--- src/rtl/reg_bus_arbiter.sv ---
// Two-requester round-robin arbiter for a shared register bus.
// Each grant issues a one-cycle read/write strobe, waits WAIT_CYCLES, then pulses done.
module reg_bus_arbiter #(
    parameter int ADDR_W      = 3,
    parameter int DATA_W      = 8,
    parameter int WAIT_CYCLES = 1
) (
    input  logic              i_clk,
    input  logic              i_rst,
    input  logic              i_req0,
    input  logic              i_req1,
    input  logic              i_we0,
    input  logic              i_we1,
    input  logic [ADDR_W-1:0] i_addr0,
    input  logic [ADDR_W-1:0] i_addr1,
    input  logic [DATA_W-1:0] i_wdata0,
    input  logic [DATA_W-1:0] i_wdata1,
    output logic              o_done0,
    output logic              o_done1,
    output logic [DATA_W-1:0] o_rdata0,
    output logic [DATA_W-1:0] o_rdata1,
    output logic              o_rd_req,
    output logic              o_wr_req,
    output logic [ADDR_W-1:0] o_rwaddr,
    output logic [DATA_W-1:0] o_wdata,
    input  logic [DATA_W-1:0] i_rdata,
    output logic              o_busy
);

    typedef enum logic [1:0] {IDLE, ACCESS, WAIT, DONE} state_t;

    localparam logic [2:0] WAIT_LOAD = 3'(WAIT_CYCLES);

    state_t            state_q, state_d;
    logic              win_q, win_d;
    logic              we_q, we_d;
    logic              last_q, last_d;
    logic [2:0]        cnt_q, cnt_d;
    logic [ADDR_W-1:0] addr_q, addr_d;
    logic [DATA_W-1:0] wdata_q, wdata_d;
    logic [DATA_W-1:0] rdata0_q, rdata0_d;
    logic [DATA_W-1:0] rdata1_q, rdata1_d;

    always_comb begin
        state_d  = state_q;
        win_d    = win_q;
        we_d     = we_q;
        last_d   = last_q;
        cnt_d    = cnt_q;
        addr_d   = addr_q;
        wdata_d  = wdata_q;
        rdata0_d = rdata0_q;
        rdata1_d = rdata1_q;

        case (state_q)
            IDLE: begin
                if (i_req0 || i_req1) begin
                    // Under contention the requester not served last wins.
                    win_d   = (i_req0 && i_req1) ? ~last_q : i_req1;
                    we_d    = win_d ? i_we1    : i_we0;
                    addr_d  = win_d ? i_addr1  : i_addr0;
                    wdata_d = win_d ? i_wdata1 : i_wdata0;
                    state_d = ACCESS;
                end
            end
            ACCESS: begin
                cnt_d   = WAIT_LOAD;
                state_d = (WAIT_CYCLES == 0) ? DONE : WAIT;
            end
            WAIT: begin
                cnt_d = cnt_q - 3'd1;
                if (cnt_q <= 3'd1) state_d = DONE;
            end
            DONE:    state_d = IDLE;
            default: state_d = IDLE;
        endcase

        if (state_d == DONE && state_q != DONE) begin
            last_d = win_q;
            if (!we_q) begin
                if (win_q) rdata1_d = i_rdata;
                else       rdata0_d = i_rdata;
            end
        end
    end

    always_ff @(posedge i_clk) begin
        if (i_rst) begin
            state_q  <= IDLE;
            win_q    <= 1'b0;
            we_q     <= 1'b0;
            last_q   <= 1'b1;
            cnt_q    <= '0;
            addr_q   <= '0;
            wdata_q  <= '0;
            rdata0_q <= '0;
            rdata1_q <= '0;
        end else begin
            state_q  <= state_d;
            win_q    <= win_d;
            we_q     <= we_d;
            last_q   <= last_d;
            cnt_q    <= cnt_d;
            addr_q   <= addr_d;
            wdata_q  <= wdata_d;
            rdata0_q <= rdata0_d;
            rdata1_q <= rdata1_d;
        end
    end

    assign o_rd_req = (state_q == ACCESS) && !we_q;
    assign o_wr_req = (state_q == ACCESS) &&  we_q;
    assign o_done0  = (state_q == DONE)   && !win_q;
    assign o_done1  = (state_q == DONE)   &&  win_q;
    assign o_busy   = (state_q != IDLE);
    assign o_rwaddr = addr_q;
    assign o_wdata  = wdata_q;
    assign o_rdata0 = rdata0_q;
    assign o_rdata1 = rdata1_q;

endmodule

--- config.mk ---
export PLATFORM = asap7
export DESIGN_NAME = reg_bus_arbiter
export DESIGN_NICKNAME = d
export VERILOG_FILES = /design/src/rtl/reg_bus_arbiter.sv
export SDC_FILE = /design/constraint.sdc
export NUM_CORES = 1
export LEC_CHECK = 0
export BUFFER_PORTS_ARGS = -buffer_cell BUFx2_ASAP7_75t_R
export CAP_MARGIN = 20
export CORE_MARGIN = 2
export CORE_UTILIZATION = 40
export CORNER = TC
export CTS_CLUSTER_DIAMETER = 5
export CTS_CLUSTER_SIZE = 28
export DETAILED_ROUTE_END_ITERATION = 8
export PLACE_DENSITY = 0.69
export RECOVER_POWER = 25
export SYNTH_ARGS = -nofsm -noshare
export SYNTH_HDL_FRONTEND = slang
export SYNTH_SLANG_ARGS = --single-unit
--- constraint.sdc ---
# times in ps, capacitances in fF
create_clock -name i_clk -period 220 [get_ports i_clk]
set_input_delay 44 -clock i_clk [delete_from_list [all_inputs] [get_ports i_clk]]
set_output_delay 44 -clock i_clk [all_outputs]
set_load 2 [all_outputs]
# After elaboration in Yosys (flattened, before gate mapping)
# Cells that the tools add are included.
# word_totals
reg_bits	35
in_bits	36
wordCells	42
# classes
add_sub_neg	1
n_lt_le_gt_ge	1
eq_ne	5
n_mux	8
bitwise_logic	3
n_reduce_logical	15
# op_table
cell	n
two-way mux 8 bit	1
case mux 2 bit (4 select lines)	1
equality test 2 bit (second input constant)	3
logical AND 1 bit	6
case mux 3 bit (2 select lines)	1
AND reduction 3 bit	2
two-way mux 2 bit	2
nonzero test 2 bit	2
<= comparator 3 x 1 -> 1 bit (second input constant)	1
two-way mux 3 bit	1
inverter 1 bit	3
subtractor 3 x 1 -> 3 bit (second input constant)	1
equality test 2 x 1 -> 1 bit (second input constant)	1
logical NOT 1 bit	2
logical NOT 2 bit	1
two-way mux 1 bit	2
!= test 2 bit (second input constant)	1
AND reduction 2 bit	1
logical OR 1 bit	1

# Logic depth before layout (Yosys ltp)
# Gate-level depths: netlist of the first run.
# logic_depth
depth_word	6
mapped_depth	7
ltp_nobuf	4

# Least setup slack after synthesis of the first run
# No wires, ideal clock.
# synth_path
kind	flip-flop to flip-flop
from	register state_q[0]
to	register rdata1_q[5] (netlist: o_rdata1[5])
arrival_ps	217.2
path_slack_ps	-17.3
path_stages_with_launch	7
path_buffers	2
synth_period_minus_slack_ps	237.3
path_cell_list	DFFHQNx1 > NAND2x2 > OR5x1 > BUFx6f > BUFx12f > NAND2x1 > OA211x2
# synth_via
elab_chain_cells	5
word_cells_on_any_way	11
classes_between	5 x eq/ne; 3 x mux; 3 x reduce/logical
# synth_rtl
item	line_no	text
start, declared	34	state_t state_q, state_d;
start signal, assigned	99	state_q <= state_d;
equality test 2 bit (tied with other cells)	55	case (state_q)
case mux 2 bit (4 select lines)	55	
equality test 2 bit	78	if (state_d == DONE && state_q != DONE) begin
logical AND 1 bit (*)	78	
AND reduction 3 bit (no source line) (*)	--	
end signal, assigned	107	rdata1_q <= rdata1_d;
end, declared	42	logic [DATA_W-1:0] rdata1_q, rdata1_d;
# Every way passes the cells marked *; elsewhere a longest branch is shown, timed or not.
# A chain may end at the register's enable or synchronous reset.

# Worst setup path in the final report of the first run
# layout_path
from	register state_q[1]
to	output o_done1
# layout_via
elab_chain_cells	2
# layout_rtl
item	line_no	text
equality test 2 bit	114	assign o_done1 = (state_q == DONE) && win_q;
logical AND 1 bit	114	
end, declared	19	output logic o_done1,
# No other way between the ends.

==> flow_summary.toml, run 1 <==
[finish]
n_fill_cell = 327
layout-drive-gt1-share_pct = 55.21
seq_area_um2 = 10.22
nNetsFinal = 323
finalNonFillerCells = 344
diodes = 0
area_growth_pct = 36.26
multi_input_area_um2 = 11.66

[grt]
grt_max_degree = 26
grt_use_total_pct = 5.003
gr-total-overflow = 0
grt_pass1_vias = 1823
m2_usage_pct = 10.24
busiest_layer = "M2"
grt_pass1_wl_um = 897
grtUsagem3_pct = 8.092
grt_util_m4_pct = 4.514

[clock_tree]
cts-root-buf = "BUFx2"
numCtsBuffers = 5
h-tree-depth = 2
clk_pin_slew_ps = 37
cts_tree = "built"
clockBufferDepth = 2
cts_sinks = 35
clock_latency_ps = 53

[timing]
setup_viol = 34
max_slew_margin_pct = 74.10
rsz0062_at_grt = "true"
drv_slew = 0
tns_ps = -832.7
worst_slack_ps = -31.46
worst_pin_slew_ps = 82.87
max_clock_freq_mhz = 3977
finalHoldViolCount = 0
skew_ps = 5.838
period_share_pct = 114.3
fin_crit_ps = 251.5

[synth]
netlist_area_um2 = 25.21
ys_seq_area_share_pct = 40.49
syn_area_per_cell_um2 = 0.1242
syn_nets = 239
netlist_instances = 203
synth_cell_types = 23
async_flop_share_pct = 0
synth-seq-cells = 35
ys_warn_count = 1
synthFlopType = "DFFHQNx1"

[die]
die_area_um2 = 142.5
design.core.area_um2 = 59.60
initial_core_util_pct = 42.29
io_pins = 68
die_h_um = 11.94
num_rows = 28
die_w_um = 11.94

[pwr]
combPwrFrac_pct = 43.1
power_switching_uw = 234.9
clockPowerShare_pct = 20.7
intPower_uw = 526.6
powerDensity_nw_per_um2 = 22170
leakage_uw = 0.03333
pwr-share-seq_pct = 36.2
power_uw = 761.5
ir_drop_mv = 4.926
switching_share_pct = 30.84

[placement]
globalplace.congestion = 0.5442
dp_hpwl_um = 439.7
portBuffers = 67
place_inst = 326

[worst_setup_path]
endpoint_kind = "primary output"
start_kind = "register"
worstPathRequired_ps = 176
path_class = "register to primary output"
crit_arrival_ps = 207
path_max_fanout = 5

[drt]
dr_total_vias = 1979
drcViolationCount = 0
postRouteAntennaNets = 0
wl_um = 594
vias_per_cell = 5.753
drt_pass1_iterations = 2
post_drt_wl_per_cell_um = 1.727
first_iter_violations = 43

[run_status]
status = "finished, violations left"
violations = "negative setup slack"

[run]
maxCapViolCount = 0

[min_path]
hold_path.class = "input port to register"
## synth_stat cells (2+ instances only)
cell type	instances	area share, %
INVx1	38	6.6
DFFHQNx1	35	40
NAND2x1	28	9.7
OA211x2	27	12
AO21x1	16	5.6
AND2x2	15	5.2
BUFx2	6	1.7
OA21x2	6	2.4
AND3x1	5	1.7
BUFx6f	4	2.3
BUFx3	3	1.0
NOR2x1	3	1.0
AND4x1	2	0.81
AO32x1	2	0.93
BUFx12f	2	2.1
NAND2x2	2	1.2
OR5x1	2	0.93
XOR2x2	2	1.3
## power by group through the flow
stage | Clock [uW] | Sequential, uW | Combinational [uW]
2_1_floorplan | 0 | 286 | 220
3_3_place_gp | 0 | 287 | 281
3_5_place_dp | 0 | 287 | 283
4_1_cts | 159 | 276 | 304
5_1_grt | 165 | 278 | 346
6_report | 157 | 276 | 328
## area by class of cell
class	count	share of cell area, %
inverter	38	4.966
multi-input combinational	115	33.96
sequential	35	29.75
timing repair buffer	92	23.43
clock buffer	8	3.141
tap	56	4.754
## worst max-delay path: stages, from the launching register on
cell	delay (ps)
DFFHQNx1	59
BUFx6f	23
BUFx6f	18
OR3x1	26
INVx1	9
BUFx3	18
## through the flow
step | setup slack (ps) | hold slack, ps | cell area [um^2] | utilization, %
after floorplan | -5.746 | 36.79 | 25.41 | -
after global routing | -41.80 | 13.14 | 34.35 | 57.63
after global placement | 4.497 | 57.65 | 31.67 | 53.13
final | -31.46 | 16.18 | 34.35 | 57.63
after detailed placement | 3.346 | 57.87 | 31.67 | 53.13
after CTS | -33.08 | 13.91 | 33.49 | 56.19
## registers in the layout, summed over array words and instances, names as in the netlist
name,count
cnt_q,3
o_rdata0,8
o_rdata1,8
we_q,1
win_q,1
o_wdata,8
state_q,2
last_q,1
o_rwaddr,3
## layout by cell type (no fill, tap or decap), types with 6 or more instances in the layout
cell      instances
AO21x1           15
OA21x2            6
BUFx3            14
BUFx2            70
OA211x2          27
INVx1            36
BUFx6f           13
DFFHQNx1         34
AND2x2           15
NAND2x1          26
## worst paths after layout
kind	from	to	depth (start not counted)	slack, ps
worst min-delay path	i_rst	state_q[0]$_SDFF_PP0_	3	16
worst max register to register	state_q[1]$_SDFF_PP0_	o_rdata1[4]$_SDFFE_PP0P_	7	-30
worst max-delay path	state_q[1]$_SDFF_PP0_	o_done1	5	-31
worst min register to register	o_rdata1[3]$_SDFFE_PP0P_	o_rdata1[3]$_SDFFE_PP0P_	2	82
## timing repair
action / CTS / global route
setup buffers: 4 / 2
pin swaps: 3 / 2
setup endpoints to repair: 5 / 34
endpoints found under the hold margin: 1 / 0
hold buffers: 1 / 0
gates resized for setup: 12 / 12
cloned: 0 / 3
## layer usage
| layer | up-vias | wire length (um) |
|---|---|---|
| M1 | 825 | - |
| M2 | 1009 | 227 |
| M3 | 120 | 237 |
| M4 | 25 | 99 |
| M5 | 0 | 29 |
| M6 | 0 | 0 |
| M7 | - | 0 |
## logic make-up after synthesis
kind of cell / share of synthesized area [%]
and+or+nand+nor: 21.92
buffers and inverters: 13.77
DFF: 40.49
AOI/OAI and AO/OA: 22.56
xor gates and xnor gates: 1.272
(Power assumes the default switching activity.)
==> inputs of run 2 (changes only) <==
CELL_PAD_IN_SITES_DETAIL_PLACEMENT = 0   (was unset)
CELL_PAD_IN_SITES_GLOBAL_PLACEMENT = 1   (was unset)
CORE_UTILIZATION = 35   (was 40)
PLACE_DENSITY = unset   (was 0.69)
PLACE_DENSITY_LB_ADDON = 0.1   (was unset)
==> run 2 against run 1 <==
Compared with the run above:
- the run still ends with negative setup slack unresolved
- non-clock buffer count fell by 3
- clock skew fell by 0.42 ps
- die area rose by 9.4%
- fmax rose by 1.9%
- worst hold slack got worse by 1.4 ps
- sequential share of layout area rose by 0.80 points
- via count fell by 1.5%
- design area fell by 2.6%
- critical path depth fell by 1
- sequential power barely moved
- critical path type unchanged
- largest power group unchanged
==> flow_summary.toml, run 2 (same netlist as run 1, synthesis figures left out) <==
[timing]
rsz0062_at_grt = "true"
worst_pin_slew_ps = 67.05
worst_slack_ps = -26.77
setup_viol = 22
max_slew_margin_pct = 79.05
skew_ps = 5.413
fin_crit_ps = 246.8
period_share_pct = 112.2
drv_slew = 0
max_clock_freq_mhz = 4052
finalHoldViolCount = 0

[pwr]
ir_drop_mv = 3.792
leakage_uw = 0.03136
powerDensity_nw_per_um2 = 20960

[drt]
route.m3.wl_um = 250
drcViolationCount = 0
top_layer = "M5"
dr_total_vias = 1949
drt_pass1_iterations = 2
wl_m2_um = 236
wl_m4_um = 50
wl_um = 593
vias_per_cell = 5.649
first_iter_violations = 28
post_drt_wl_per_cell_um = 1.719
postRouteAntennaNets = 0

[finish]
layout_common_cells = "BUFx2 (68), INVx1 (36), DFFHQNx1 (34), NAND2x1 (27), OA211x2 (27)"
diodes = 0
final_common_cell = "BUFx2"
area_growth_pct = 32.68
nNetsFinal = 320
seq_area_um2 = 10.22
multi_input_area_um2 = 11.61
n_fill_cell = 393
final_util_pct = 49.02
layout-drive-gt1-share_pct = 54.39

[clock_tree]
cts-root-buf = "BUFx2"
clockBufferDepth = 2
clk_pin_slew_ps = 35
numCtsBuffers = 5
cts_sinks = 35
clock_latency_ps = 53
cts_tree = "built"
h-tree-depth = 2

[worst_setup_path]
r2r-start = "state_q[0]$_SDFF_PP0_"
start_kind = "register"
path_class = "register to primary output"
crit_arrival_ps = 203
worstPathRequired_ps = 176
crit_start = "state_q[0]$_SDFF_PP0_"
endpoint_kind = "primary output"
path_max_fanout = 4

[grt]
grt_use_total_pct = 4.640
grt_max_degree = 33
gr-total-overflow = 0
grt_pass1_vias = 1875
grt_pass1_wl_um = 910

[placement]
portBuffers = 67
dp_hpwl_um = 451.6
globalplace.congestion = 0.5243
place_ws_ps = -5.926

[die]
num_rows = 30
die_h_um = 12.49
initial_core_util_pct = 36.94
design.core.area_um2 = 68.23
die_w_um = 12.49
die_area_um2 = 155.9
io_pins = 68

[run_status]
violations = "negative setup slack"
status = "finished, violations left"

[min_path]
min_from = "i_rst"
hold_path.class = "input port to register"

[run]
maxCapViolCount = 0
-- run 2: changes by cell type in the layout (fill, tap and decap cells not counted), sizes merged --
cell  delta
BUF      -4
INV      +1
-- run 2: layout make-up --
type / instances / area share, %
Clock buffer: 7 / 2.049
Sequential cell: 35 / 30.56
Timing Repair Buffer: 89 / 22.10
Tap cell: 60 / 5.231
Multi-Input combinational cell: 115 / 34.70
Inverter: 38 / 5.144
Clock inverter: 1 / 0.2180
-- run 2: metrics by stage --
stage | TNS (ps) | cell area (um^2) | hold WS [ps] | total power, uW | cells
6_report | -214.7 | 33.45 | 14.78 | 701.1 | 345
3_3_place_gp | -4.107 | 31.76 | 58.04 | 572.2 | 329
5_1_grt | -353.2 | 33.45 | 12.10 | 730.0 | 345
4_1_cts | -452.1 | 33.59 | 13.71 | 710.5 | 346
2_1_floorplan | -27.87 | 25.41 | 36.79 | 506.1 | 203
3_5_place_dp | -6.611 | 31.76 | 57.92 | 570.8 | 329
-- run 2: worst max-delay path: stages, from the launching register on --
cell and delay, ps:
DFFHQNx2 69, BUFx6f 24, OR3x1 29, INVx1 9, BUFx3 18
-- run 2: path summary, 6_finish.rpt --
kind / to / slack [ps] / cells past startpoint
min: state_q[0]$_SDFF_PP0_ / 15 / 3
max: o_done1 / -27 / 4
min reg2reg: o_wdata[7]$_SDFFE_PP0P_ / 82 / 2
max reg2reg: o_rdata0[1]$_SDFFE_PP0P_ / -8 / 6
-- run 2: where the power goes --
part / internal, uW / total [uW] / leakage (uW) / switching [uW]
clock network: 52.2 / 118 / 0.000861 / 65.7
logic: 171 / 309 / 0.0226 / 137
registers: 249 / 274 / 0.00786 / 25.7
-- run 2: per-layer routing --
| metal | global-route usage [%] | vias to the layer above |
|---|---|---|
| M1 | - | 819 |
| M2 | 9.779 | 987 |
| M3 | 8.378 | 96 |
| M4 | 2.134 | 47 |
| M5 | 2.561 | 0 |
| M6 | 0 | 0 |
| M7 | 0 | - |
-- run 2: what timing repair did --
| action | CTS | global route |
|---|---|---|
| cloned | 0 | 0 |
| pin swaps | 2 | 1 |
| setup buffers | 9 | 0 |
| resized for setup | 14 | 1 |
| endpoints found under the hold margin | 1 | 0 |
| endpoints found under the setup margin | 8 | 34 |
| hold buffers | 1 | 0 |
==> inputs of run 3 (changes only) <==
CORE_UTILIZATION = 38   (was 35)
clock period = 240 ps   (was 220 ps; I/O delays follow)
==> run 3 against run 2 <==
Compared with the run above:
- the run still ends with negative setup slack unresolved
- core utilization increased by 2.5 points
- via count increased by 1.1%
- clock skew is 0.43 ps lower
- sequential power fell by 8.0%
- critical path depth is the same
- first-iteration DRC count grew 150%
- die area decreased by 5.4%
- sequential share of layout area up 0.93 points
- highest routed layer unchanged
==> flow_summary.toml, run 3 (same netlist as run 1, synthesis figures left out) <==
[die]
die_w_um = 12.14
die_area_um2 = 147.5
io_pins = 68
initial_core_util_pct = 40.01
design.core.area_um2 = 63.00
die_h_um = 12.14
num_rows = 29

[drt]
post_drt_wl_per_cell_um = 1.688
drcViolationCount = 0
vias_per_cell = 5.846
dr_total_vias = 1970
first_iter_violations = 69
postRouteAntennaNets = 0
wl_um = 569
drt_pass1_iterations = 2

[worst_setup_path]
path_max_fanout = 5
worstReg2RegEnd = "o_rdata0[7]$_SDFFE_PP0P_"
r2r-start = "state_q[1]$_SDFF_PP0_"
worstPathRequired_ps = 192
reg2reg_depth = 6
ff2ff_setup_slack_ps = -5
crit_arrival_ps = 205
start_kind = "register"
critical_path.endpoint = "o_done1"
path_class = "register to primary output"
crit_start = "state_q[1]$_SDFF_PP0_"
endpoint_kind = "primary output"

[grt]
grt_pass1_wl_um = 906
grt_max_degree = 33
gr-total-overflow = 0
grt_use_total_pct = 4.726
grt_pass1_vias = 1831

[timing]
max_clock_freq_mhz = 3953
worst_pin_slew_ps = 83.06
finalHoldViolCount = 0
fin_crit_ps = 253.0
drv_slew = 0
setup_viol = 12
worst_slack_ps = -13.00
finalHoldWorstSlack_ps = 7.589
rsz0062_at_grt = "true"
max_slew_margin_pct = 74.04
skew_ps = 4.985
period_share_pct = 105.4

[pwr]
pwr-share-seq_pct = 41.6
combPwrFrac_pct = 43.7
ir_drop_mv = 3.433
clockPowerShare_pct = 14.7
power_switching_uw = 203.8
leakage_uw = 0.02978
intPower_uw = 403.3
powerDensity_nw_per_um2 = 18710
switching_share_pct = 33.57

[placement]
dp_hpwl_um = 427.1
placed_cell_area_um2 = 31.11
portBuffers = 67
globalplace.congestion = 0.5214
place_ws_ps = 11.67

[clock_tree]
cts_hold_buf = 0
numCtsBuffers = 5
clock_latency_ps = 53
clk_pin_slew_ps = 33
h-tree-depth = 2
cts-root-buf = "BUFx2"
cts_sinks = 35
clockBufferDepth = 2
cts_tree = "built"

[min_path]
hold_path.class = "input port to register"
whs_path_depth = 2

[finish]
diodes = 0
final_util_pct = 51.52
nNetsFinal = 314
post-route-cell-area_um2 = 32.46
seq_area_um2 = 10.22
multi_input_area_um2 = 11.53
layout_common_cells = "BUFx2 (72), INVx1 (38), DFFHQNx1 (34), NAND2x1 (28), OA211x2 (27)"
layout-drive-gt1-share_pct = 51.97
n_fill_cell = 365
area_growth_pct = 28.74
final_common_cell = "BUFx2"

[run_status]
status = "finished, violations left"
violations = "negative setup slack"

[run]
maxCapViolCount = 0
[run 3: changes by cell type in the layout (fill, tap and decap cells not counted), sizes merged]
cell and change:
BUF -7, INV +1
[run 3: routing by layer]
layer	part of all wire (%)	global-route usage [%]	wire [um]	vias up
M7	0	0	0	-
M5	9.5	2.850	54	0
M1	-	-	-	807
M3	38	7.476	216	112
M2	43	10.72	242	1005
M6	0	0	0	0
M4	9.8	2.456	56	46
[run 3: layout make-up]
class	instances	share of cell area, %
inverter	38	5.121
multi-input combinational	115	35.53
sequential	35	31.49
clock buffer	6	1.348
tap	58	5.211
timing repair buffer	83	20.84
clock inverter	2	0.4492
[run 3: through the flow]
stage	total power, uW	std cells	TNS, ps
after global placement	509.8	324	0
after floorplan	457.8	203	0
after global routing	633.4	337	-207.6
after CTS	604.4	336	-36.28
after detailed placement	508.8	324	0
final	607.2	337	-50.76
[run 3: timing repair]
action	CTS	global route
pin swaps	0	8
setup buffers	4	1
resized for setup	5	5
setup endpoints to repair	4	5
cloned	0	0
[run 3: power by group through the flow]
stage | combinational (uW) | clock (uW) | sequential, uW
global route | 281 | 97.0 | 255
detailed placement | 245 | 0 | 264
finish | 265 | 89.3 | 252
global placement | 246 | 0 | 264
floorplan | 196 | 0 | 261
CTS | 260 | 91.3 | 253
[run 3: how the worst min path moves through the flow]
stage               startpoint               endpoint  slack [ps]
finish                   i_rst  state_q[0]$_SDFF_PP0_           8
detailed placement       i_rst  state_q[0]$_SDFF_PP0_          69
global route             i_rst  state_q[0]$_SDFF_PP0_           5
global placement         i_rst  state_q[0]$_SDFF_PP0_          69
floorplan                i_rst  state_q[0]$_SDFF_PP0_          43
CTS                      i_rst  state_q[0]$_SDFF_PP0_           6
[run 3: critical path, stage by stage (launching register included)]
cell,delay (ps)
DFFHQNx2,72
BUFx6f,25
OR3x1,28
INVx1,9
BUFx3,18
